--- config.mk ---
export PLATFORM = asap7
export DESIGN_NAME = mem_access_unit
export DESIGN_NICKNAME = d
export VERILOG_FILES = /design/src/rtl/mem_access_unit.sv
export SDC_FILE = /design/constraint.sdc
export NUM_CORES = 1
export LEC_CHECK = 0
export CAP_MARGIN = 20
export CORE_AREA = 2 2 17.2 21.2
export CORNER = BC
export CTS_CLUSTER_SIZE = 28
export DETAILED_ROUTE_END_ITERATION = 10
export DIE_AREA = 0 0 19.2 23.2
export DONT_BUFFER_PORTS = 1
export PLACE_DENSITY = 0.67
export SYNTH_ARGS = -nofsm -noshare
export SYNTH_HDL_FRONTEND = slang
export SYNTH_SLANG_ARGS = --single-unit
--- constraint.sdc ---
# times in ps, capacitances in fF
create_clock -name clk -period 480 [get_ports clk]
set_input_delay 96 -clock clk [delete_from_list [all_inputs] [get_ports clk]]
set_output_delay 96 -clock clk [all_outputs]
set_load 2 [all_outputs]
--- src/rtl/mem_access_unit.sv ---
// mem_access_unit: MEM stage with a two-state data-memory handshake feeding the MEM/WB register.
// Define MEM_TIMEOUT_EN to add an abort timer on the REQ state (limit set by TIMEOUT_CYCLES).
//   state | meaning
//   IDLE  | accept ALU/link results in one cycle, or launch a memory op
//   REQ   | dmem_req held with stable addr/wdata/we until dmem_ack (or timeout)
module mem_access_unit #(
    parameter int TIMEOUT_CYCLES = 64
) (
    input  logic        clk,
    input  logic        rst_n,
    input  logic        flush,
    input  logic        mem_read_in,
    input  logic        mem_write_in,
    input  logic        mem_to_reg_in,
    input  logic        reg_write_in,
    input  logic        link_en_in,
    input  logic [31:0] alu_result_in,
    input  logic [31:0] write_data_in,
    input  logic [4:0]  dest_reg_in,
    input  logic [31:0] link_data_in,
    output logic        stall_o,
    output logic        dmem_req,
    output logic        dmem_we,
    output logic [31:0] dmem_addr,
    output logic [31:0] dmem_wdata,
    input  logic        dmem_ack,
    input  logic [31:0] dmem_rdata,
    output logic        wb_reg_write,
    output logic [4:0]  wb_dest_reg,
    output logic [31:0] wb_data,
    output logic        dmem_timeout_err
);

    typedef enum logic {IDLE = 1'b0, REQ = 1'b1} state_t;

    state_t      state, state_nxt;
    logic        mem_op;
    logic        capture;
    logic        timeout_hit;
    logic        mem_to_reg_q;
    logic        reg_write_q;
    logic        link_en_q;
    logic [4:0]  dest_q;
    logic [31:0] link_data_q;
    logic        wb_reg_write_nxt;
    logic [4:0]  wb_dest_nxt;
    logic [31:0] wb_data_nxt;

    assign mem_op = (mem_read_in | mem_write_in) & ~flush;

    always_comb begin
        state_nxt        = state;
        stall_o          = 1'b0;
        capture          = 1'b0;
        wb_reg_write_nxt = 1'b0;
        wb_dest_nxt      = wb_dest_reg;
        wb_data_nxt      = wb_data;
        case (state)
            IDLE: begin
                if (mem_op) begin
                    stall_o   = 1'b1;
                    capture   = 1'b1;
                    state_nxt = REQ;
                end else begin
                    wb_reg_write_nxt = reg_write_in & ~flush;
                    wb_dest_nxt      = dest_reg_in;
                    wb_data_nxt      = link_en_in ? link_data_in : alu_result_in;
                end
            end
            REQ: begin
                if (dmem_ack) begin
                    state_nxt        = IDLE;
                    wb_reg_write_nxt = reg_write_q;
                    wb_dest_nxt      = dest_q;
                    // dmem_addr doubles as the latched ALU result
                    wb_data_nxt      = mem_to_reg_q ? dmem_rdata
                                                    : (link_en_q ? link_data_q : dmem_addr);
                end else if (timeout_hit) begin
                    state_nxt = IDLE;
                end else begin
                    stall_o = 1'b1;
                end
            end
            default: state_nxt = IDLE;
        endcase
    end

    always_ff @(posedge clk or negedge rst_n) begin
        if (!rst_n) begin
            state        <= IDLE;
            dmem_req     <= 1'b0;
            dmem_we      <= 1'b0;
            dmem_addr    <= 32'd0;
            dmem_wdata   <= 32'd0;
            mem_to_reg_q <= 1'b0;
            reg_write_q  <= 1'b0;
            link_en_q    <= 1'b0;
            dest_q       <= 5'd0;
            link_data_q  <= 32'd0;
            wb_reg_write <= 1'b0;
            wb_dest_reg  <= 5'd0;
            wb_data      <= 32'd0;
        end else begin
            state        <= state_nxt;
            dmem_req     <= (state_nxt == REQ);
            wb_reg_write <= wb_reg_write_nxt;
            wb_dest_reg  <= wb_dest_nxt;
            wb_data      <= wb_data_nxt;
            if (capture) begin
                dmem_we      <= mem_write_in;
                dmem_addr    <= alu_result_in;
                dmem_wdata   <= write_data_in;
                mem_to_reg_q <= mem_to_reg_in;
                reg_write_q  <= reg_write_in;
                // a combined read+write never selects the link value
                link_en_q    <= link_en_in & ~(mem_read_in & mem_write_in);
                link_data_q  <= link_data_in;
                dest_q       <= dest_reg_in;
            end else if (state_nxt == IDLE) begin
                dmem_we <= 1'b0;
            end
        end
    end

`ifdef MEM_TIMEOUT_EN
    logic [7:0] tmo_cnt;
    logic       tmo_err_q;

    assign timeout_hit      = (state == REQ) && (tmo_cnt == 8'(TIMEOUT_CYCLES - 1));
    assign dmem_timeout_err = tmo_err_q;

    always_ff @(posedge clk or negedge rst_n) begin
        if (!rst_n) begin
            tmo_cnt   <= 8'd0;
            tmo_err_q <= 1'b0;
        end else begin
            tmo_err_q <= timeout_hit & ~dmem_ack;
            if ((state == REQ) && !dmem_ack && !timeout_hit)
                tmo_cnt <= tmo_cnt + 8'd1;
            else
                tmo_cnt <= 8'd0;
        end
    end
`else
    // timer compiled out: REQ waits for ack indefinitely; parameter stays referenced
    assign timeout_hit      = 1'b0 & (TIMEOUT_CYCLES > 0);
    assign dmem_timeout_err = 1'b0;
`endif

endmodule
==> flow_results.xml, run 1 <==
<?xml version="1.0" encoding="UTF-8"?>
<metrics>
  <group name="logic_synthesis">
    <metric name="distinct_cell_type_count_after_synthesis" unit="">25</metric>
    <metric name="synth-seq-area-share" unit="">0.480</metric>
    <metric name="synth_top_area_cell" unit="">DFFASRHQNx1</metric>
    <metric name="synth_area" unit="um^2">114</metric>
    <metric name="yosysTopAreaCellShare" unit="">0.480</metric>
    <metric name="yosys_warnings" unit="">1</metric>
    <metric name="syn-mean-instance-area" unit="um^2">0.130</metric>
    <metric name="synthTopCellsByArea" unit="">DFFASRHQNx1 (48%), AO21x1 (16%), AND2x2 (7.5%)</metric>
    <metric name="postSynthCellCount" unit="">875</metric>
    <metric name="yosys_register_bits" unit="">144</metric>
  </group>
  <group name="die">
    <metric name="number_of_placement_rows" unit="">70</metric>
    <metric name="die_width" unit="um">19.2</metric>
    <metric name="fp.coreArea" unit="um^2">286</metric>
    <metric name="floorplan.initialDensity" unit="">0.398</metric>
    <metric name="floorplan.die.height" unit="um">23.2</metric>
    <metric name="die_area" unit="um^2">445</metric>
    <metric name="io-pin-count" unit="">248</metric>
  </group>
  <group name="critical_path">
    <metric name="crit_family" unit="">buffers and inverters</metric>
    <metric name="worst_r2r_endpoint" unit="">dmem_addr[19]</metric>
    <metric name="critical_path_start_type" unit="">register</metric>
    <metric name="crit-reg2reg-launch" unit="">state</metric>
    <metric name="worst_setup_path_end_kind" unit="">primary output</metric>
    <metric name="series_of_cell_instances_along_the_critical_path" unit="">BUFx3 &gt; NOR2x1 &gt; NOR2x2 &gt; INVx6</metric>
    <metric name="timing.critical_path.fanout_max" unit="">78</metric>
    <metric name="worst_path_largest_cell_delay" unit="ps">58</metric>
    <metric name="ff2ff_setup_slack" unit="ps">186</metric>
    <metric name="timing.critical_path.buf_inv" unit="">2</metric>
    <metric name="category_of_the_most_critical_setup_path" unit="">register to primary output</metric>
    <metric name="worst-endpoint-arrival" unit="ps">296</metric>
    <metric name="reg2regPathDepth" unit="">6</metric>
    <metric name="crit_required" unit="ps">384</metric>
    <metric name="slowest_stage" unit="">BUFx3</metric>
  </group>
  <group name="clocking">
    <metric name="clock-sinks" unit="">144</metric>
    <metric name="cts-htree-levels" unit="">4</metric>
    <metric name="postCtsHoldBufs" unit="">0</metric>
    <metric name="cts_setup_buffers" unit="">0</metric>
    <metric name="ctsResizeCount" unit="">0</metric>
    <metric name="clock-root-buffer" unit="">BUFx4</metric>
    <metric name="numCtsBuffers" unit="">17</metric>
    <metric name="tritoncts" unit="">built</metric>
    <metric name="cts-root-to-sink-buffers" unit="">2</metric>
    <metric name="insertion_delay" unit="ps">64</metric>
    <metric name="clk_pin_slew_worst_paths" unit="ps">13</metric>
  </group>
  <group name="outcome">
    <metric name="run_status" unit="">finished with violations</metric>
    <metric name="violated_checks" unit="">slew limit</metric>
  </group>
  <group name="detailed_routing">
    <metric name="detail_route.vias_per_cell" unit="">6.79</metric>
    <metric name="drt_iter0_drc" unit="">235</metric>
    <metric name="routedWlPerCell" unit="um">2.47</metric>
    <metric name="post-route-drc-count" unit="">0</metric>
    <metric name="drt_first_pass_iters" unit="">4</metric>
    <metric name="finalWirelength" unit="um">2810</metric>
    <metric name="vias" unit="">7718</metric>
    <metric name="final_antenna_net_count" unit="">0</metric>
  </group>
  <group name="worst_hold_path">
    <metric name="worstHoldPathType" unit="">input pin to asynchronous set/reset pin</metric>
  </group>
  <group name="global_routing">
    <metric name="final_global_route_overflow_total" unit="">0</metric>
    <metric name="grt_max_degree" unit="">145</metric>
    <metric name="grt_first_pass_wirelength" unit="um">4130</metric>
    <metric name="groute.usage.overall" unit="">0.0753</metric>
    <metric name="first_global_vias" unit="">7013</metric>
  </group>
  <group name="timing">
    <metric name="report.final.hold_viol_count" unit="">0</metric>
    <metric name="worstMarginPinSlew" unit="ps">475</metric>
    <metric name="timing.final.max_slew_violations" unit="">77</metric>
    <metric name="min_period_over_period" unit="">0.817</metric>
    <metric name="final.setup_skew" unit="ps">5.28</metric>
    <metric name="slew_headroom" unit="">-0.485</metric>
    <metric name="rsz0062_at_grt" unit="">false</metric>
    <metric name="fin_setup_tns" unit="ps">0</metric>
    <metric name="report.final.setup_viol" unit="">0</metric>
    <metric name="finalCriticalPeriod" unit="ps">392</metric>
    <metric name="hold-worst-slack" unit="ps">14.8</metric>
    <metric name="maxClockFrequency" unit="GHz">2.55</metric>
  </group>
  <group name="finish">
    <metric name="drive_gt1_frac" unit="">0.206</metric>
    <metric name="mostFrequentLayoutCell" unit="">AO21x1</metric>
    <metric name="area_delta_synth_final" unit="%">9.31</metric>
    <metric name="nets" unit="">1126</metric>
    <metric name="antenna_cells" unit="">0</metric>
    <metric name="most-common-layout-cells" unit="">AO21x1 (203), INVx1 (172), DFFASRHQNx1 (144), TIEHIx1 (144), AND2x2 (97)</metric>
    <metric name="post-route-util" unit="">0.435</metric>
    <metric name="design_area" unit="um^2">124</metric>
  </group>
  <group name="power">
    <metric name="total_leakage_power" unit="nW">54.2</metric>
    <metric name="cellPowerDensity" unit="nW/um^2">12000</metric>
    <metric name="vdd.ir_drop.worst" unit="uV">2910</metric>
  </group>
  <group name="flow_run">
    <metric name="timing.max_cap.violations" unit="">0</metric>
  </group>
  <group name="placed_design">
    <metric name="routabilityCongestion" unit="">0.570</metric>
    <metric name="port_buffers" unit="">0</metric>
    <metric name="postPlaceCellArea" unit="um^2">120</metric>
    <metric name="dpl.hpwl" unit="um">1970</metric>
  </group>
</metrics>
cells in the mapped netlist, drive strengths merged:
master / count
AO21: 203
INV: 174
DFFASRHQN: 144
AND2: 97
NOR2: 77
BUF: 60
NAND2: 35
AO22: 32
OA211: 32
OA21: 7
OR2: 6
AND3: 3
AO32: 2
OR3: 1
TIEHI: 1
TIELO: 1
report_power, final:
group | switching (mW) | internal [mW]
combinational | 0.276 | 0.206
clock | 0.195 | 0.237
sequential | 0.0449 | 0.538
total | 0.517 | 0.981
final cells by class:
cell class,instances,area [um^2]
clock buffers,20,3.85
multi-input cells,495,46.2
tie cells,145,6.34
repair buffers,7,0.612
flip-flops and latches,144,54.6
well taps,140,4.08
fillers,1502,161
inverters,174,7.71
clock inverters,11,0.977
metrics by stage:
step	worst slack [ps]	power, mW	instances
2_1_floorplan	203	1.04	1018
4_1_cts	88.4	1.51	1136
6_report	87.6	1.50	1136
5_1_grt	70.0	1.55	1136
3_5_place_dp	114	1.08	1105
3_3_place_gp	116	1.07	1105
kinds of logic (layout without fill, tap and decap cells):
logic type / count (synthesis) / after routing / share of synthesized area
flip-flops: 144 / 144 / 0.480
buffers and inverters: 234 / 212 / 0.114
AND/OR/NAND/NOR: 219 / 219 / 0.169
other: 2 / 145 / 0.000769
AO/OA/AOI/OAI: 276 / 276 / 0.237
worst max-delay path by stage:
| stage | depth (start not counted) | to | slack, ps | start |
|---|---|---|---|---|
| 2_1_floorplan | 5 | stall_o | 203 | mem_write_in |
| 3_3_place_gp | 4 | stall_o | 116 | mem_write_in |
| 3_5_place_dp | 4 | stall_o | 114 | mem_write_in |
| 4_1_cts | 4 | stall_o | 88 | state |
| 5_1_grt | 4 | stall_o | 70 | state |
| 6_report | 4 | stall_o | 88 | state |
layer usage:
| layer | global-route usage | vias up | routed length [um] |
|---|---|---|---|
| M7 | 0 | - | 0 |
| M6 | 0 | 0 | 0 |
| M5 | 0.0358 | 0 | 222 |
| M4 | 0.0594 | 148 | 484 |
| M3 | 0.131 | 571 | 1150 |
| M2 | 0.150 | 4179 | 955 |
| M1 | - | 2820 | - |
No activity file was read; power rests on OpenSTA's default activity.
==> inputs of run 2 (changes only) <==
==> constraint.sdc (replaced) <==
# times in ps, capacitances in fF
create_clock -name clk -period 380 [get_ports clk]
set_input_delay 76 -clock clk [delete_from_list [all_inputs] [get_ports clk]]
set_output_delay 76 -clock clk [all_outputs]
set_load 2 [all_outputs]
==> flow_results.xml, run 2 (synthesis gave the netlist of run 1 again) <==
<?xml version="1.0" encoding="UTF-8"?>
<metrics>
  <group name="finish">
    <metric name="nets" unit="">1126</metric>
    <metric name="design_area" unit="um^2">125</metric>
    <metric name="mostFrequentLayoutCell" unit="">AO21x1</metric>
    <metric name="antenna_cells" unit="">0</metric>
    <metric name="drive_gt1_frac" unit="">0.205</metric>
    <metric name="most-common-layout-cells" unit="">AO21x1 (203), INVx1 (172), DFFASRHQNx1 (144), TIEHIx1 (144), AND2x2 (97)</metric>
    <metric name="area_delta_synth_final" unit="%">9.59</metric>
  </group>
  <group name="placed_design">
    <metric name="postPlaceCellArea" unit="um^2">120</metric>
    <metric name="dpl.hpwl" unit="um">1940</metric>
    <metric name="routabilityCongestion" unit="">0.567</metric>
    <metric name="port_buffers" unit="">0</metric>
  </group>
  <group name="detailed_routing">
    <metric name="post-route-drc-count" unit="">0</metric>
    <metric name="drt_first_pass_iters" unit="">4</metric>
    <metric name="drt_iter0_drc" unit="">206</metric>
    <metric name="finalWirelength" unit="um">2850</metric>
    <metric name="routedWlPerCell" unit="um">2.51</metric>
    <metric name="detail_route.vias_per_cell" unit="">6.80</metric>
    <metric name="vias" unit="">7722</metric>
    <metric name="final_antenna_net_count" unit="">0</metric>
  </group>
  <group name="global_routing">
    <metric name="grt_first_pass_wirelength" unit="um">4170</metric>
    <metric name="final_global_route_overflow_total" unit="">0</metric>
    <metric name="grt_max_degree" unit="">117</metric>
    <metric name="groute.usage.overall" unit="">0.0761</metric>
    <metric name="grt.m2_usage" unit="">0.153</metric>
    <metric name="top_usage_layer" unit="">M2</metric>
    <metric name="groute.layer.m3.usage" unit="">0.132</metric>
    <metric name="first_global_vias" unit="">7016</metric>
    <metric name="grt.m4_usage" unit="">0.0566</metric>
  </group>
  <group name="clocking">
    <metric name="cts_setup_buffers" unit="">0</metric>
    <metric name="cts-root-to-sink-buffers" unit="">2</metric>
    <metric name="clk_pin_slew_worst_paths" unit="ps">11</metric>
    <metric name="cts-htree-levels" unit="">4</metric>
    <metric name="clock-sinks" unit="">144</metric>
    <metric name="insertion_delay" unit="ps">63</metric>
    <metric name="ctsResizeCount" unit="">0</metric>
    <metric name="numCtsBuffers" unit="">17</metric>
    <metric name="postCtsHoldBufs" unit="">2</metric>
    <metric name="tritoncts" unit="">built</metric>
    <metric name="clock-root-buffer" unit="">BUFx4</metric>
  </group>
  <group name="timing">
    <metric name="slew_headroom" unit="">0.101</metric>
    <metric name="timing.final.max_slew_violations" unit="">0</metric>
    <metric name="report.final.hold_viol_count" unit="">0</metric>
    <metric name="hold-worst-slack" unit="ps">8.34</metric>
    <metric name="report.final.setup_viol" unit="">0</metric>
    <metric name="maxClockFrequency" unit="GHz">3.20</metric>
    <metric name="final.setup_skew" unit="ps">4.12</metric>
    <metric name="rsz0062_at_grt" unit="">false</metric>
    <metric name="finalCriticalPeriod" unit="ps">313</metric>
    <metric name="worstMarginPinSlew" unit="ps">288</metric>
    <metric name="fin_setup_tns" unit="ps">0</metric>
    <metric name="min_period_over_period" unit="">0.823</metric>
  </group>
  <group name="power">
    <metric name="vdd.ir_drop.worst" unit="uV">3750</metric>
    <metric name="cellPowerDensity" unit="nW/um^2">15400</metric>
    <metric name="total_leakage_power" unit="nW">54.6</metric>
  </group>
  <group name="outcome">
    <metric name="run_status" unit="">complete, no violations</metric>
  </group>
  <group name="die">
    <metric name="die_width" unit="um">19.2</metric>
    <metric name="io-pin-count" unit="">248</metric>
    <metric name="die_area" unit="um^2">445</metric>
    <metric name="floorplan.initialDensity" unit="">0.398</metric>
    <metric name="floorplan.die.height" unit="um">23.2</metric>
    <metric name="fp.coreArea" unit="um^2">286</metric>
    <metric name="number_of_placement_rows" unit="">70</metric>
  </group>
  <group name="worst_hold_path">
    <metric name="worstHoldPathType" unit="">input pin to asynchronous set/reset pin</metric>
  </group>
  <group name="critical_path">
    <metric name="crit_required" unit="ps">304</metric>
    <metric name="timing.critical_path.fanout_max" unit="">71</metric>
    <metric name="worst_setup_path_end_kind" unit="">primary output</metric>
    <metric name="category_of_the_most_critical_setup_path" unit="">register to primary output</metric>
    <metric name="series_of_cell_instances_along_the_critical_path" unit="">AND3x2 &gt; NOR2x2 &gt; INVx6</metric>
    <metric name="crit_family" unit="">flip-flops</metric>
    <metric name="worst-endpoint-arrival" unit="ps">237</metric>
    <metric name="timing.critical_path.buf_inv" unit="">1</metric>
    <metric name="critical_path_start_type" unit="">register</metric>
    <metric name="worst_path_largest_cell_delay" unit="ps">60</metric>
    <metric name="slowest_stage" unit="">DFFASRHQNx1</metric>
  </group>
  <group name="flow_run">
    <metric name="timing.max_cap.violations" unit="">0</metric>
  </group>
</metrics>
## run 2: cell types whose count changed in the layout (fill, tap and decap cells not counted)
cell    before  now
BUFx12       1    3
BUFx2        1    4
BUFx3        7    2
BUFx6f       0    3
INVx4        4    1
INVx5        4    3
## run 2: where the power goes
group          leakage (nW)  switching [mW]  internal, mW
sequential             16.6          0.0629         0.679
clock                  4.59           0.236         0.331
combinational          33.4           0.345         0.262
## run 2: cell type report
| class | instances | area [um^2] |
|---|---|---|
| well taps | 140 | 4.08 |
| clock inverters | 7 | 0.612 |
| flip-flops and latches | 144 | 54.6 |
| tie cells | 145 | 6.34 |
| repair buffers | 7 | 0.758 |
| inverters | 174 | 7.71 |
| multi-input cells | 495 | 46.2 |
| clock buffers | 23 | 4.39 |
| fillers | 1471 | 161 |
## run 2: stage by stage
stage / util / total power [mW] / setup WS (ps) / std cells
final: 0.436 / 1.92 / 67.3 / 1135
after detailed placement: 0.418 / 1.36 / 120 / 1103
after floorplan: - / 1.31 / 143 / 1018
after CTS: 0.436 / 1.93 / 73.5 / 1135
after global routing: 0.436 / 1.99 / 55.7 / 1135
after global placement: 0.418 / 1.36 / 120 / 1103
## run 2: layer usage
layer / routed length, um / vias up / share of wire
M6: 2 / 2 / 0.00070
M3: 1160 / 591 / 0.41
M7: 2 / - / 0.00070
M1: - / 2819 / -
M5: 227 / 4 / 0.080
M4: 482 / 146 / 0.17
M2: 969 / 4160 / 0.34
## run 2: final timing paths
| check | depth (start not counted) | to | startpoint | slack (ps) |
|---|---|---|---|---|
| min reg2reg | 2 | wb_reg_write | reg_write_q | 48 |
| max | 3 | stall_o | state | 67 |
| min in group clk | 1 | wb_reg_write | reg_write_in | 12 |
| max reg2reg | 4 | wb_data[9] | state | 119 |
| min | 0 | link_data_q[17] | rst_n | 8 |
| max in group asynchronous | 0 | wb_data[25] | rst_n | 295 |
==> inputs of run 3 (changes only) <==
--- a/config.mk
+++ b/config.mk
@@ -5,12 +5,13 @@
 export SDC_FILE = /design/constraint.sdc
 export NUM_CORES = 1
 export LEC_CHECK = 0
+export ABC_AREA = 1
 export CAP_MARGIN = 20
-export CORE_AREA = 2 2 17.2 21.2
+export CORE_AREA = 2 2 17.7 21.8
 export CORNER = BC
 export CTS_CLUSTER_SIZE = 28
 export DETAILED_ROUTE_END_ITERATION = 10
-export DIE_AREA = 0 0 19.2 23.2
+export DIE_AREA = 0 0 19.7 23.8
 export DONT_BUFFER_PORTS = 1
 export PLACE_DENSITY = 0.67
 export SYNTH_ARGS = -nofsm -noshare
==> constraint.sdc (replaced) <==
# times in ps, capacitances in fF
create_clock -name clk -period 320 [get_ports clk]
set_input_delay 64 -clock clk [delete_from_list [all_inputs] [get_ports clk]]
set_output_delay 64 -clock clk [all_outputs]
set_load 2 [all_outputs]
==> flow_results.xml, run 3 <==
<?xml version="1.0" encoding="UTF-8"?>
<metrics>
  <group name="finish">
    <metric name="nets" unit="">1211</metric>
    <metric name="drive_gt1_frac" unit="">0.126</metric>
    <metric name="most-common-layout-cells" unit="">INVx1 (171), DFFASRHQNx1 (144), TIEHIx1 (144), AO21x1 (104), OAI21x1 (103)</metric>
    <metric name="mostFrequentLayoutCell" unit="">INVx1</metric>
    <metric name="area_delta_synth_final" unit="%">11.1</metric>
    <metric name="antenna_cells" unit="">0</metric>
  </group>
  <group name="critical_path">
    <metric name="timing.critical_path.fanout_max" unit="">28</metric>
    <metric name="worst_r2r_endpoint" unit="">wb_data[20]</metric>
    <metric name="ff2ff_setup_slack" unit="ps">78</metric>
    <metric name="category_of_the_most_critical_setup_path" unit="">register to primary output</metric>
    <metric name="worst_setup_path_end_kind" unit="">primary output</metric>
    <metric name="crit-reg2reg-launch" unit="">state</metric>
    <metric name="worst-endpoint-arrival" unit="ps">222</metric>
    <metric name="crit_required" unit="ps">256</metric>
    <metric name="reg2regPathDepth" unit="">6</metric>
    <metric name="critical_path_start_type" unit="">register</metric>
  </group>
  <group name="timing">
    <metric name="report.final.setup_viol" unit="">0</metric>
    <metric name="rsz0062_at_grt" unit="">false</metric>
    <metric name="slew_headroom" unit="">0.143</metric>
    <metric name="timing.final.max_slew_violations" unit="">0</metric>
    <metric name="worstMarginPinSlew" unit="ps">274</metric>
    <metric name="layout_setup_ws" unit="ps">34.0</metric>
    <metric name="report.final.hold_viol_count" unit="">0</metric>
    <metric name="min_period_over_period" unit="">0.894</metric>
    <metric name="final.setup_skew" unit="ps">3.17</metric>
    <metric name="maxClockFrequency" unit="GHz">3.50</metric>
    <metric name="finalCriticalPeriod" unit="ps">286</metric>
    <metric name="fin_setup_tns" unit="ps">0</metric>
  </group>
  <group name="power">
    <metric name="total_leakage_power" unit="nW">59.9</metric>
    <metric name="p_sw" unit="mW">0.951</metric>
    <metric name="clock_power_share" unit="">0.272</metric>
    <metric name="comb_power_share" unit="">0.367</metric>
    <metric name="cellPowerDensity" unit="nW/um^2">18200</metric>
    <metric name="netSwitchingFraction" unit="">0.387</metric>
    <metric name="fin_total_pwr" unit="mW">2.46</metric>
    <metric name="p_int" unit="mW">1.51</metric>
    <metric name="vdd.ir_drop.worst" unit="uV">4500</metric>
    <metric name="power_frac_seq" unit="">0.361</metric>
  </group>
  <group name="die">
    <metric name="floorplan.initialDensity" unit="">0.400</metric>
    <metric name="floorplan.die.height" unit="um">23.8</metric>
    <metric name="io-pin-count" unit="">248</metric>
    <metric name="fp.coreArea" unit="um^2">303</metric>
    <metric name="number_of_placement_rows" unit="">72</metric>
    <metric name="die_area" unit="um^2">469</metric>
    <metric name="die_width" unit="um">19.7</metric>
  </group>
  <group name="placed_design">
    <metric name="port_buffers" unit="">0</metric>
    <metric name="routabilityCongestion" unit="">0.567</metric>
    <metric name="dpl.hpwl" unit="um">2200</metric>
    <metric name="pre_cts_slack" unit="ps">86.2</metric>
  </group>
  <group name="flow_run">
    <metric name="timing.max_cap.violations" unit="">0</metric>
  </group>
  <group name="logic_synthesis">
    <metric name="postSynthCellCount" unit="">944</metric>
    <metric name="synth-async-reset-ratio" unit="">1.00</metric>
    <metric name="synth-main-ff-cell" unit="">DFFASRHQNx1</metric>
    <metric name="syn-mean-instance-area" unit="um^2">0.129</metric>
    <metric name="yosysTopAreaCellShare" unit="">0.449</metric>
    <metric name="synth_top_area_cell" unit="">DFFASRHQNx1</metric>
    <metric name="yosys_warnings" unit="">1</metric>
    <metric name="most_numerous_cell_in_the_yosys_netlist" unit="">INVx1</metric>
    <metric name="synth_area" unit="um^2">121</metric>
    <metric name="synth-seq-area-share" unit="">0.449</metric>
    <metric name="distinct_cell_type_count_after_synthesis" unit="">20</metric>
    <metric name="yosys_register_bits" unit="">144</metric>
    <metric name="post_synth_most_frequent_cells" unit="">INVx1 (172), DFFASRHQNx1 (144), AO21x1 (104)</metric>
    <metric name="synthTopCellsByArea" unit="">DFFASRHQNx1 (45%), OAI21x1 (9.9%), AO21x1 (7.5%)</metric>
  </group>
  <group name="clocking">
    <metric name="cts_setup_buffers" unit="">0</metric>
    <metric name="insertion_delay" unit="ps">63</metric>
    <metric name="clock-sinks" unit="">144</metric>
    <metric name="clk_pin_slew_worst_paths" unit="ps">13</metric>
    <metric name="cts-root-to-sink-buffers" unit="">2</metric>
    <metric name="numCtsBuffers" unit="">17</metric>
    <metric name="cts-htree-levels" unit="">4</metric>
    <metric name="clock-root-buffer" unit="">BUFx4</metric>
    <metric name="tritoncts" unit="">built</metric>
  </group>
  <group name="global_routing">
    <metric name="first_global_vias" unit="">7843</metric>
    <metric name="grt_first_pass_wirelength" unit="um">4650</metric>
    <metric name="groute.usage.overall" unit="">0.0803</metric>
    <metric name="grt_max_degree" unit="">145</metric>
    <metric name="final_global_route_overflow_total" unit="">0</metric>
  </group>
  <group name="detailed_routing">
    <metric name="finalWirelength" unit="um">3130</metric>
    <metric name="final_antenna_net_count" unit="">0</metric>
    <metric name="routedWlPerCell" unit="um">2.55</metric>
    <metric name="drt_first_pass_iters" unit="">4</metric>
    <metric name="detail_route.vias_per_cell" unit="">6.94</metric>
    <metric name="post-route-drc-count" unit="">0</metric>
    <metric name="vias" unit="">8510</metric>
    <metric name="drt_iter0_drc" unit="">183</metric>
  </group>
  <group name="worst_hold_path">
    <metric name="worstHoldPathType" unit="">input pin to asynchronous set/reset pin</metric>
  </group>
  <group name="outcome">
    <metric name="run_status" unit="">complete, no violations</metric>
  </group>
</metrics>
[run 3: cells by family after synthesis]
group           count (synthesis)  synth area share
other cells                     2          0.000720
flops                         144             0.449
compound gates                279             0.242
simple gates                  279             0.202
buf+inv                       240             0.106
[run 3: repair_timing]
item	CTS	global route
setup endpoints to repair	0	0
hold endpoints to repair	151	1
hold buffers	9	1
[run 3: how the worst max path moves through the flow]
stage | from | end
floorplan | state | stall_o
finish | state | dmem_req
CTS | state | dmem_req
global placement | state | wb_data[22]
global route | state | dmem_req
detailed placement | state | wb_data[20]
[run 3: final cells by class]
type                    count  area, um^2
clock buffers              19        3.78
clock inverters            13        1.43
fillers                  1605         168
inverters                 173        7.64
multi-input cells         558        53.9
flip-flops and latches    144        54.6
well taps                 144        4.20
tie cells                 145        6.34
repair buffers             30        2.99
[run 3: critical path: stages, from the launching register on]
cell         delay (ps)
DFFASRHQNx1          56
INVx5                26
BUFx3                36
[run 3: stage by stage]
step,cell area [um^2],utilization,hold WS [ps],instances
2_1_floorplan,128,-,46.1,1087
3_3_place_gp,129,0.425,46.9,1184
3_5_place_dp,129,0.425,47.2,1184
4_1_cts,135,0.444,0.164,1225
5_1_grt,135,0.445,3.20,1226
6_report,135,0.445,7.75,1226
[run 3: metal layers]
layer | GRT usage | wire, um | up-vias
M4 | 0.0518 | 459 | 148
M6 | 0 | 0 | 0
M1 | - | - | 3054
M5 | 0.0387 | 238 | 2
M3 | 0.146 | 1380 | 611
M7 | 0 | 0 | -
M2 | 0.162 | 1050 | 4695
[run 3: power by group through the flow]
stage / Clock [mW] / Combinational [mW] / Sequential (mW)
6_report: 0.668 / 0.902 / 0.889
5_1_grt: 0.698 / 0.955 / 0.897
4_1_cts: 0.677 / 0.914 / 0.889
3_5_place_dp: 0 / 0.895 / 0.901
3_3_place_gp: 0 / 0.887 / 0.900
2_1_floorplan: 0 / 0.806 / 0.889
